[src/rtl/game_pkg.sv]
// Shared encodings for the laser game controller: state codes, LED patterns
// and the fixed target-visit order.
package game_pkg;

  typedef enum logic [1:0] {
    ST_IDLE = 2'b00,
    ST_ARM  = 2'b01,
    ST_PLAY = 2'b10,
    ST_DONE = 2'b11
  } state_t;

  localparam logic [6:0] LED_START = 7'b0001000;
  localparam logic [6:0] LED_ALL   = 7'b1111111;

  // Fixed period-7 tour 1->5->0->3->2->4->6->1; index 7 maps back to the start.
  function automatic logic [2:0] next_target(input logic [2:0] idx);
    logic [2:0] nxt;
    case (idx)
      3'd1:    nxt = 3'd5;
      3'd5:    nxt = 3'd0;
      3'd0:    nxt = 3'd3;
      3'd3:    nxt = 3'd2;
      3'd2:    nxt = 3'd4;
      3'd4:    nxt = 3'd6;
      3'd6:    nxt = 3'd1;
      default: nxt = 3'd1;
    endcase
    return nxt;
  endfunction

endpackage

[src/rtl/target_seq.sv]
// Combinational target stepper: next index in the tour and its one-hot LED.
module target_seq
  import game_pkg::*;
(
  input  logic [2:0] idx,
  output logic [2:0] next_idx,
  output logic [6:0] next_leds
);

  assign next_idx  = next_target(idx);
  assign next_leds = 7'b0000001 << next_idx;

endmodule

[src/rtl/laser_game_fsm.sv]
// Arcade game controller: start target, arming countdown, timed target
// windows with hit scoring, then a game-over hold before returning to idle.
//
// state | meaning
// IDLE  | centre LED lit, waiting for a shot on sensor 3
// ARM   | all LEDs lit, countdown before play
// PLAY  | one target lit per window, hits scored once per window
// DONE  | all LEDs lit, final score held for display
module laser_game_fsm
  import game_pkg::*;
#(
  parameter int ARM_TICKS   = 50000,
  parameter int SHOT_TICKS  = 15000,
  parameter int END_TICKS   = 50000,
  parameter int NUM_TARGETS = 11
) (
  input  logic       clk_d_2,
  input  logic       rst,
  input  logic [6:0] ldr_sensors,
  output logic [6:0] leds_r,
  output logic [1:0] state,
  output logic [3:0] score,
  output logic [2:0] target_idx
);

  localparam logic [16:0] ARM_CNT  = 17'(ARM_TICKS);
  localparam logic [16:0] SHOT_CNT = 17'(SHOT_TICKS);
  localparam logic [16:0] END_CNT  = 17'(END_TICKS);
  localparam logic [3:0]  TGT_CNT  = 4'(NUM_TARGETS);

  state_t      state_q, state_d;
  logic [16:0] cnt_q, cnt_d;
  logic [3:0]  targets_q, targets_d;
  logic [3:0]  score_q, score_d;
  logic [2:0]  idx_q, idx_d;
  logic [6:0]  leds_q, leds_d;
  logic        hit_q, hit_d;
  logic [2:0]  next_idx;
  logic [6:0]  next_leds;
  logic [7:0]  sensors_ext;

  target_seq u_target_seq (
    .idx       (idx_q),
    .next_idx  (next_idx),
    .next_leds (next_leds)
  );

  // Pad to 8 so any 3-bit index is in range; the pad reads as "no hit".
  assign sensors_ext = {1'b1, ldr_sensors};

  always_comb begin
    state_d   = state_q;
    cnt_d     = cnt_q;
    targets_d = targets_q;
    score_d   = score_q;
    idx_d     = idx_q;
    leds_d    = leds_q;
    hit_d     = hit_q;
    case (state_q)
      ST_IDLE: begin
        leds_d = LED_START;
        if (!ldr_sensors[3]) begin
          state_d = ST_ARM;
          leds_d  = LED_ALL;
          score_d = 4'd0;
          cnt_d   = ARM_CNT;
        end
      end
      ST_ARM: begin
        if (cnt_q == 17'd0) begin
          state_d   = ST_PLAY;
          idx_d     = 3'd1;
          leds_d    = 7'b0000010;
          cnt_d     = SHOT_CNT;
          targets_d = TGT_CNT;
          hit_d     = 1'b0;
        end else begin
          cnt_d = cnt_q - 17'd1;
        end
      end
      ST_PLAY: begin
        if (cnt_q == 17'd0 || hit_q) begin
          targets_d = targets_q - 4'd1;
          if (targets_q == 4'd1) begin
            state_d = ST_DONE;
            leds_d  = LED_ALL;
            cnt_d   = END_CNT;
          end else begin
            idx_d  = next_idx;
            leds_d = next_leds;
            cnt_d  = SHOT_CNT;
            hit_d  = 1'b0;
          end
        end else begin
          cnt_d = cnt_q - 17'd1;
          if (!sensors_ext[idx_q]) begin
            hit_d   = 1'b1;
            score_d = score_q + 4'd1;
          end
        end
      end
      ST_DONE: begin
        leds_d = LED_ALL;
        if (cnt_q == 17'd0) begin
          state_d = ST_IDLE;
          leds_d  = LED_START;
          idx_d   = 3'd1;
        end else begin
          cnt_d = cnt_q - 17'd1;
        end
      end
      default: state_d = ST_IDLE;
    endcase
  end

  always_ff @(posedge clk_d_2) begin
    if (rst) begin
      state_q   <= ST_IDLE;
      cnt_q     <= 17'd0;
      targets_q <= TGT_CNT;
      score_q   <= 4'd0;
      idx_q     <= 3'd1;
      leds_q    <= LED_START;
      hit_q     <= 1'b0;
    end else begin
      state_q   <= state_d;
      cnt_q     <= cnt_d;
      targets_q <= targets_d;
      score_q   <= score_d;
      idx_q     <= idx_d;
      leds_q    <= leds_d;
      hit_q     <= hit_d;
    end
  end

  assign state      = state_q;
  assign score      = score_q;
  assign target_idx = idx_q;
  assign leds_r     = leds_q;

endmodule

[config.mk]
export PLATFORM = ihp-sg13g2
export DESIGN_NAME = laser_game_fsm
export DESIGN_NICKNAME = d
export VERILOG_FILES = /design/src/rtl/game_pkg.sv /design/src/rtl/target_seq.sv /design/src/rtl/laser_game_fsm.sv
export SDC_FILE = /design/constraint.sdc
export NUM_CORES = 1
export LEC_CHECK = 0
export ABC_AREA = 0
export BUFFER_PORTS_ARGS = -buffer_cell sg13g2_buf_2
export CORE_MARGIN = 17
export CORE_UTILIZATION = 50
export DETAILED_ROUTE_END_ITERATION = 6
export GPL_ROUTABILITY_DRIVEN = 0
export GPL_TIMING_DRIVEN = 1
export PLACE_DENSITY = 0.73
export SETUP_SLACK_MARGIN = 0.3
export SLEW_MARGIN = 20
export SYNTH_ARGS = -nofsm -noshare
export SYNTH_HDL_FRONTEND = slang
export SYNTH_SLANG_ARGS = --single-unit
[constraint.sdc]
create_clock -name clk_d_2 -period 1.3 [get_ports clk_d_2]
set_input_delay 0.065 -clock clk_d_2 [delete_from_list [all_inputs] [get_ports clk_d_2]]
set_output_delay 0.065 -clock clk_d_2 [all_outputs]
set_load 0.005 [all_outputs]
==> results of run 1 <==
==> final cells by class <==
| type | count | area [µm²] |
|---|---|---|
| inverter | 16 | 88.9 |
| tie | 38 | 276 |
| timing repair buffer | 111 | 1050 |
| fill | 345 | 2000 |
| sequential | 38 | 1890 |
| multi-input combinational | 223 | 2490 |
| clock inverter | 2 | 10.9 |
| clock buffer | 14 | 167 |
==> registers in the layout (all words and copies together), names as in the netlist <==
register	cells
targets_q	4
hit_q	1
cnt_q	17
leds_r	7
target_idx	3
score	4
state	2
==> logic make-up (layout without fill, tap and decap cells) <==
family	Yosys count	after routing	synth area share
DFF	38	38	0.438
other	1	38	0.00171
and+or+nand+nor	140	140	0.290
xor gates and xnor gates	7	7	0.0239
muxes	3	3	0.0175
buffers and inverters	32	143	0.0576
AOI/OAI and AO/OA	73	73	0.171
==> final timing paths <==
path | endpoint | slack (ps)
worst max-delay path | cnt_q[11] | -50
worst min-delay path | state[0] | 170
worst max register to register | cnt_q[11] | -50
worst min register to register | leds_r[4] | 310
==> cells in the final DEF (no fill, tap or decap), types with 7 or more instances in the layout <==
| cell type | n |
|---|---|
| tiehi | 38 |
| buf_4 | 13 |
| nor2_1 | 25 |
| a21oi_2 | 18 |
| nor3_1 | 11 |
| nor3_2 | 22 |
| dfrbpq_1 | 25 |
| nand2_1 | 24 |
| nand4_1 | 7 |
| buf_8 | 8 |
| a221oi_1 | 9 |
| inv_1 | 17 |
| o21ai_1 | 31 |
| buf_2 | 43 |
| buf_1 | 60 |
| dfrbpq_2 | 13 |
| a21oi_1 | 11 |
| nand3_1 | 8 |
| nor2_2 | 8 |
==> repair_timing <==
action / in CTS / in global routing
setup endpoints to repair: 38 / 38
hold endpoints to repair: 1 / 0
gates resized for setup: 48 / 50
cloned: 0 / 0
hold buffers: 1 / 0
pin swaps: 34 / 40
setup buffers: 23 / 15
==> worst min-delay path: stages <==
cell and delay, ps:
buf_2 70, nor2_1 70, nor2_1 70, a221oi_1 70
==> routing by layer <==
metal,vias to the layer above,GRT usage,part of all wire
Metal5,-,0,0.0028
Metal4,4,0.00418,0.074
Metal3,124,0.132,0.41
Metal2,1140,0.205,0.51
Metal1,1322,-,-
==> power groups by stage <==
stage / clock network (mW) / logic, mW / registers, mW
global placement: 0 / 0.567 / 1.75
finish: 0.599 / 0.889 / 1.75
detailed placement: 0 / 0.580 / 1.75
floorplan: 0 / 0.391 / 1.75
CTS: 0.607 / 0.705 / 1.74
global route: 0.659 / 0.970 / 1.75
==> per-stage QoR <==
| step | TNS (ps) | total power [mW] | std cells | instance area (µm²) |
|---|---|---|---|---|
| after CTS | 0 | 3.05 | 427 | 5600 |
| after global placement | -66.6 | 2.31 | 387 | 4990 |
| after floorplan | 0 | 2.14 | 331 | 4580 |
| after global routing | -1120 | 3.38 | 442 | 5970 |
| after detailed placement | -87.5 | 2.33 | 387 | 4990 |
| final | -106 | 3.23 | 442 | 5970 |
==> results.yml, run 1 <==
outcome:
  status: "finished with violations"
  violations: "setup timing"
sta:
  slew_headroom: 0.920
  slew_violations: 0
  clock-skew-final_ps: 8.08
  worst_slew_pin_slew_ps: 202
  fin_crit_ps: 1350
  min_period_over_period: 1.04
  max_freq_ghz: 0.740
  hold_viol: 0
  drv_fanout: 0
  layout_setup_ws_ps: -51.6
  setup_violations: 5
  rsz0062_at_grt: "yes"
  holdWs_ps: 170
place:
  pre_cts_ws_ps: -28.4
  hpwl_um: 6660
  io_buffers: 24
hold_path:
  hp-start: "ldr_sensors[3]"
  hold_class: "input port to flip-flop"
  holdPathStages: 4
power:
  pwr-share-comb: 0.275
  p_sw_mw: 0.839
  p_leak_nw: 164
  pwr-share-seq: 0.540
  powerDensity_nw_per_um2: 541
  netSwitchingFraction: 0.259
  clockPowerShare: 0.185
  peakVddDrop_mv: 5.53
  p_int_mw: 2.39
floorplan:
  tap-cell-count: 0
  start_util: 0.534
  row_count: 23
  dieArea_um2: 15900
  die_h_um: 126
  ios: 25
  fp.dieW_um: 126
  core_um2: 7970
global_route:
  antenna_found_initial: 0
  grt_usage: 0.0830
  grt_pass1_vias: 2571
  grt_pass1_wl_um: 15100
  overflow: 0
  grt_max_degree: 9
yosys:
  syn_area_um2: 4250
  yosys.area.top_type: "dfrbpq_1"
  ys_seq_elements: 38
  ys_seq_area_frac: 0.438
  ys.flop_type: "dfrbpq_1"
  syn_inst: 294
  syn_avg_cell_area_um2: 14.5
  synth_cell_types: 34
  synth_area_leaders: "dfrbpq_1 44%, nor3_1 6.8%, o21ai_1 6.6%, a21oi_1 6.0%, nor2_1 5.6%"
  yosys_warnings: 1
  synthTopCellsByCount: "38 x dfrbpq_1, 33 x nor2_1, 32 x nor3_1"
  synth.most_common_cell: "dfrbpq_1"
  yosysTopAreaCellShare: 0.438
detailed_routing:
  route.metal3.wl_um: 4110
  vias: 2590
  routedWlPerCell_um: 22.8
  drtPass1Iterations: 4
  drc: 0
  drt_iter0_drc: 189
  ant_nets: 0
  wl_um: 10100
  wl_metal4_um: 742
  vias_per_cell: 5.86
  wl_metal2_um: 5180
setup_path:
  crit_arrival_ps: 1460
  required_ps: 1410
  crit_fanout: 6
  cp_slowest_cell: "or3_2"
  worstSetupStartpointType: "flip-flop"
  slowest_delay_ps: 210
  crit_cells: 9
  cp-end-kind: "flip-flop"
  startpoint: "cnt_q[5]"
  ff2ff_path_depth: 9
  crit_family: "simple AND/OR/NAND/NOR gates"
  critical_path_class: "flip-flop to flip-flop"
  critical_path_buf_inv_count: 4
  r2r_start: "cnt_q[5]"
  cpMostUsedCell: "buf_8"
  cp_cell_sequence: "or3_2 -> buf_1 -> buf_8 -> nor4_2 -> a21oi_2 -> buf_8 -> buf_8 -> o21ai_1 -> nor3_2"
cells_and_area:
  postLayoutCoreUtil: 0.749
  nNetsFinal: 446
  n_antenna_cell: 0
  final_layout_size_suffix_gt1_frac: 0.317
  area_growth_pct: 40.4
flow_run:
  max-cap-violations: 0
clock_network:
  cts.sink_count: 38
  clkLatencyLatePin_ps: 220
  clockBufferDepth: 2
  cts_root_buf: "buf_4"
  cts_max_level: 3
  clkTransAtPathRegs_ps: 50
  cts_inserted_buffers: 9
  cts_tree: "done"
(Power assumes the default switching activity.)
==> run 2, diff against run 1 <==
--- a/config.mk
+++ b/config.mk
@@ -6,13 +6,14 @@
 export NUM_CORES = 1
 export LEC_CHECK = 0
 export ABC_AREA = 0
-export BUFFER_PORTS_ARGS = -buffer_cell sg13g2_buf_2
 export CORE_MARGIN = 17
-export CORE_UTILIZATION = 50
+export CORE_UTILIZATION = 38
+export CTS_CLUSTER_DIAMETER = 200
 export DETAILED_ROUTE_END_ITERATION = 6
+export DONT_BUFFER_PORTS = 1
 export GPL_ROUTABILITY_DRIVEN = 0
 export GPL_TIMING_DRIVEN = 1
-export PLACE_DENSITY = 0.73
+export PLACE_DENSITY = 0.55
 export SETUP_SLACK_MARGIN = 0.3
 export SLEW_MARGIN = 20
 export SYNTH_ARGS = -nofsm -noshare
==> run 2 against run 1 <==
Net effect:
- clock power decreased by 1%
- non-clock buffer count down 17
- core utilization fell by 21 points
- largest power group unchanged
- the run ends with fanout limit unresolved
- setup slack better by 54 ps
- highest routed layer is now Metal4
- routed wire length is 6.0% lower
- critical endpoint is now cnt_q[12]
==> results.yml, run 2 (synthesis results as in run 1) <==
sta:
  fin_crit_ps: 1300
  hold_viol: 0
  drv_fanout: 1
  layout_setup_ws_ps: 2.75
  setup_violations: 0
  tns_ps: 0
  rsz0062_at_grt: "yes"
  slew_violations: 0
  max_freq_ghz: 0.771
  worst_slew_pin_slew_ps: 340
  clock-skew-final_ps: 7.96
  min_period_over_period: 0.998
  slew_headroom: 0.865
setup_path:
  critical_path_buf_inv_count: 5
  cp_cell_sequence: "nor3_2 -> buf_2 -> buf_8 -> nand4_1 -> buf_2 -> buf_1 -> buf_1 -> nor2_2 -> nand2_1 -> a21oi_1 -> nor3_1"
  startpoint: "cnt_q[0]"
  required_ps: 1420
  cp_slowest_cell: "dfrbpq_2"
  crit_family: "buffers and inverters"
  worstSetupStartpointType: "flip-flop"
  slowest_delay_ps: 200
  critical_path_class: "flip-flop to flip-flop"
  cp-end-kind: "flip-flop"
  crit_fanout: 3
  r2r_start: "cnt_q[0]"
  crit_arrival_ps: 1420
hold_path:
  hold_class: "input port to flip-flop"
  hp-start: "rst"
place:
  io_buffers: 0
  dp_cells: 374
  hpwl_um: 6680
  pre_cts_ws_ps: 4.69
clock_network:
  cts_tree: "done"
  cts.sink_count: 38
  cts_max_level: 3
  cts_inserted_buffers: 9
  clockBufferDepth: 2
  clkTransAtPathRegs_ps: 40
  cts_root_buf: "buf_4"
  clkLatencyLatePin_ps: 240
floorplan:
  tap-cell-count: 0
  die_h_um: 140
  row_count: 27
  core_um2: 10700
  dieArea_um2: 19500
  start_util: 0.397
  ios: 25
  fp.dieW_um: 140
detailed_routing:
  drt_iter0_drc: 149
  ant_nets: 0
  drc: 0
  vias: 2440
  routedWlPerCell_um: 22.2
  drtPass1Iterations: 4
  vias_per_cell: 5.74
  wl_um: 9460
cells_and_area:
  n_fill_cell: 654
  layout_common_cells: "69 x buf_1, 38 x tiehi, 31 x o21ai_1"
  nNetsFinal: 429
  top_register: "cnt_q"
  postLayoutCoreUtil: 0.536
  n_antenna_cell: 0
  layoutNonFillerInstCount: 425
  final_layout_size_suffix_gt1_frac: 0.221
  final_common_cell: "buf_1"
  largest_reg_flops: 17
  area_growth_pct: 35.2
power:
  p_sw_mw: 0.788
  p_int_mw: 2.39
  pwr-share-comb: 0.265
  powerDensity_nw_per_um2: 552
  p_leak_nw: 333
  netSwitchingFraction: 0.248
  power.total_mw: 3.18
  clockPowerShare: 0.187
  pwr-share-seq: 0.548
  peakVddDrop_mv: 5.44
outcome:
  status: "finished with violations"
  violations: "fanout limit"
global_route:
  overflow: 0
  grt_pass1_vias: 2350
  grt_pass1_wl_um: 14300
  antenna_found_initial: 0
  grt_usage: 0.0650
  grt_max_degree: 18
flow_run:
  max-cap-violations: 0
## run 2: worst min-delay path: cells and delay by family
kind | cells | cell delay, ps
AOI/OAI and AO/OA | 1 | 50
and+or+nand+nor | 1 | 30
buffers and inverters | 1 | 60
## run 2: final timing paths
| check | end | slack (ps) | cells past startpoint |
|---|---|---|---|
| setup / recovery | cnt_q[12] | 3 | 11 |
| hold / removal | cnt_q[8] | 3 | 3 |
| setup reg to reg | cnt_q[12] | 3 | 11 |
| hold reg to reg | leds_r[5] | 320 | 2 |
## run 2: cell type report
cell class / instances / area (µm²) / area share
Timing Repair Buffer: 94 / 942 / 0.164
Multi-Input combinational cell: 223 / 2390 / 0.416
Tie cell: 38 / 276 / 0.0479
Clock buffer: 14 / 167 / 0.0290
Inverter: 16 / 88.9 / 0.0155
Clock inverter: 2 / 10.9 / 0.00189
Sequential cell: 38 / 1880 / 0.326
## run 2: layer usage
metal   global-route usage  routed length (µm)
Metal5                   0                   0
Metal4             0.00499                 334
Metal3              0.0983                4040
Metal2               0.165                5090
## run 2: power by group through the flow
stage / registers (mW) / logic, mW / clock network [mW]
detailed placement: 1.76 / 0.585 / 0
finish: 1.74 / 0.843 / 0.593
CTS: 1.74 / 0.662 / 0.617
global route: 1.75 / 0.924 / 0.679
global placement: 1.75 / 0.580 / 0
floorplan: 1.75 / 0.391 / 0
## run 2: timing repair
action,4_1_cts,5_1_grt
endpoints found under the hold margin,19,18
pin swaps,22,42
endpoints found under the setup margin,38,39
hold buffers,2,1
gates resized for setup,28,50
setup buffers,15,17
## run 2: per-stage QoR
stage | hold WS [ps] | area, µm²
after floorplan | 226 | 4580
after global placement | 127 | 4880
after detailed placement | 130 | 4880
after CTS | -133 | 5320
after global routing | 0.960 | 5750
final | 2.71 | 5750
==> run 3, diff against run 2 <==
--- a/config.mk
+++ b/config.mk
@@ -13,7 +13,7 @@
 export DONT_BUFFER_PORTS = 1
 export GPL_ROUTABILITY_DRIVEN = 0
 export GPL_TIMING_DRIVEN = 1
-export PLACE_DENSITY = 0.55
+export PLACE_DENSITY = 0.64
 export SETUP_SLACK_MARGIN = 0.3
 export SLEW_MARGIN = 20
 export SYNTH_ARGS = -nofsm -noshare
==> run 3 against run 2 <==
Net effect:
- the run ends with setup timing unresolved
- global-route usage is 0.20 points lower
- cell count is 0.94% lower
- highest routed layer is now Metal5
- clock skew is 0.61 ps lower
- via count is 1.2% higher
- largest power group unchanged
- sequential share of layout area is 0.26 points higher
- combinational power is 5.6% lower
- routed wire length is 2.7% lower
==> results.yml, run 3 (synthesis results as in run 1) <==
setup_path:
  cp_slowest_cell: "or3_2"
  critical_path_class: "flip-flop to flip-flop"
  slowest_delay_ps: 200
  crit_arrival_ps: 1410
  crit_path_end: "cnt_q[1]"
  crit_fanout: 5
  regToRegEndpoint: "cnt_q[1]"
  startpoint: "cnt_q[5]"
  worstSetupStartpointType: "flip-flop"
  cpMostUsedCell: "o21ai_1"
  ff2ff_path_depth: 8
  cp-end-kind: "flip-flop"
  r2r_slack_ps: -2
  r2r_start: "cnt_q[5]"
  required_ps: 1410
  cp_cell_sequence: "or3_2 -> nor3_2 -> buf_1 -> and2_2 -> o21ai_1 -> o21ai_1 -> buf_4 -> a21oi_2"
cells_and_area:
  nNetsFinal: 426
  final_layout_size_suffix_gt1_frac: 0.266
  largest_reg_flops: 17
  area_growth_pct: 34.5
  multiInputGateArea_um2: 2470
  n_fill_cell: 637
  layoutNonFillerInstCount: 421
  n_antenna_cell: 0
  stdcell_area_um2: 5720
  top_register: "cnt_q"
  final_common_cell: "buf_1"
  layout_common_cells: "62 x buf_1, 38 x tiehi, 31 x o21ai_1"
  regArea_um2: 1880
power:
  powerDensity_nw_per_um2: 545
  peakVddDrop_mv: 4.85
  p_leak_nw: 335
outcome:
  status: "finished with violations"
  violations: "setup timing"
clock_network:
  cts_inserted_buffers: 9
  clockBufferDepth: 2
  cts_max_level: 3
  cts_root_buf: "buf_4"
  cts_tree: "done"
  clkLatencyLatePin_ps: 230
  clkTransAtPathRegs_ps: 40
  cts.sink_count: 38
detailed_routing:
  routedWlPerCell_um: 21.9
  ant_nets: 0
  wl_um: 9200
  drc: 0
  vias_per_cell: 5.87
  drtPass1Iterations: 4
  drt_iter0_drc: 145
  vias: 2470
floorplan:
  fp.dieW_um: 140
  core_um2: 10700
  ios: 25
  die_h_um: 140
  row_count: 27
  start_util: 0.397
  tap-cell-count: 0
  dieArea_um2: 19500
sta:
  drv_fanout: 0
  hold_viol: 0
  clock-skew-final_ps: 7.35
  worst_slew_pin_slew_ps: 223
  fin_crit_ps: 1300
  rsz0062_at_grt: "yes"
  layout_setup_ws_ps: -1.75
  slew_violations: 0
  min_period_over_period: 1.00
  max_freq_ghz: 0.768
  slew_headroom: 0.911
  setup_violations: 2
place:
  hpwl_um: 6390
  io_buffers: 0
  placed_area_um2: 4840
  dp_cells: 371
global_route:
  grt_pass1_wl_um: 14000
  grt_usage: 0.0630
  grt_max_degree: 16
  overflow: 0
  grt_pass1_vias: 2377
  antenna_found_initial: 0
flow_run:
  max-cap-violations: 0
hold_path:
  hold_class: "input port to flip-flop"
==> run 3: cell types whose count changed in the layout (fill, tap and decap cells not counted), sizes merged <==
| cell | delta |
|---|---|
| dlygate4sd3 | -1 |
| buf | -3 |
==> run 3: worst max-delay path: cells and delay by family, from the launching register on <==
family	cells	cell delay [ps]
AND/OR/NAND/NOR	3	490
flip-flops	1	190
AO/OA/AOI/OAI	3	240
buffers and inverters	2	260
==> run 3: final cells by class <==
cell class,instances,area share
Sequential cell,38,0.329
Inverter,16,0.0155
Timing Repair Buffer,91,0.146
Multi-Input combinational cell,223,0.432
Clock buffer,13,0.0279
Tie cell,38,0.0482
Clock inverter,2,0.00190
==> run 3: worst min path at each step <==
stage | startpoint | cells after the start | slack [ps] | end
3_3_place_gp | rst | 1 | 130 | state[1]
3_5_place_dp | rst | 1 | 130 | state[1]
6_report | rst | 2 | 60 | targets_q[1]
4_1_cts | rst | 2 | 40 | targets_q[3]
5_1_grt | rst | 2 | 40 | targets_q[1]
2_1_floorplan | target_idx[2] | 0 | 230 | target_idx[2]
==> run 3: stage by stage <==
stage / hold slack [ps] / util / total power [mW] / TNS (ps) / worst slack, ps
after CTS: 40.9 / 0.494 / 2.99 / 0 / 68.4
after global placement: 131 / 0.451 / 2.31 / 0 / 7.98
final: 55.8 / 0.533 / 3.12 / -3.02 / -1.75
after floorplan: 226 / - / 2.14 / 0 / 39.8
after global routing: 41.3 / 0.533 / 3.28 / -567 / -83.6
after detailed placement: 131 / 0.451 / 2.32 / -19.8 / -14.3
==> run 3: what timing repair did <==
| action | CTS | global route |
|---|---|---|
| setup buffers | 20 | 11 |
| pin swaps | 28 | 40 |
| endpoints found under the hold margin | 15 | 0 |
| cloned | 0 | 0 |
| endpoints found under the setup margin | 38 | 38 |
| resized for setup | 27 | 66 |
| hold buffers | 2 | 0 |
==> run 3: report_power, final <==
group / switching (mW) / internal, mW / total (mW)
clock: 0.286 / 0.293 / 0.579
sequential: 0.0513 / 1.69 / 1.74
combinational: 0.447 / 0.349 / 0.796
total: 0.784 / 2.33 / 3.12
==> run 3: layer usage <==
| metal | part of all wire | up-vias | wire [µm] | GRT usage |
|---|---|---|---|---|
| Metal5 | 0.0026 | - | 24 | 0 |
| Metal4 | 0.051 | 3 | 467 | 0.000475 |
| Metal3 | 0.45 | 84 | 4110 | 0.105 |
| Metal2 | 0.50 | 1099 | 4590 | 0.151 |
| Metal1 | - | 1284 | - | - |
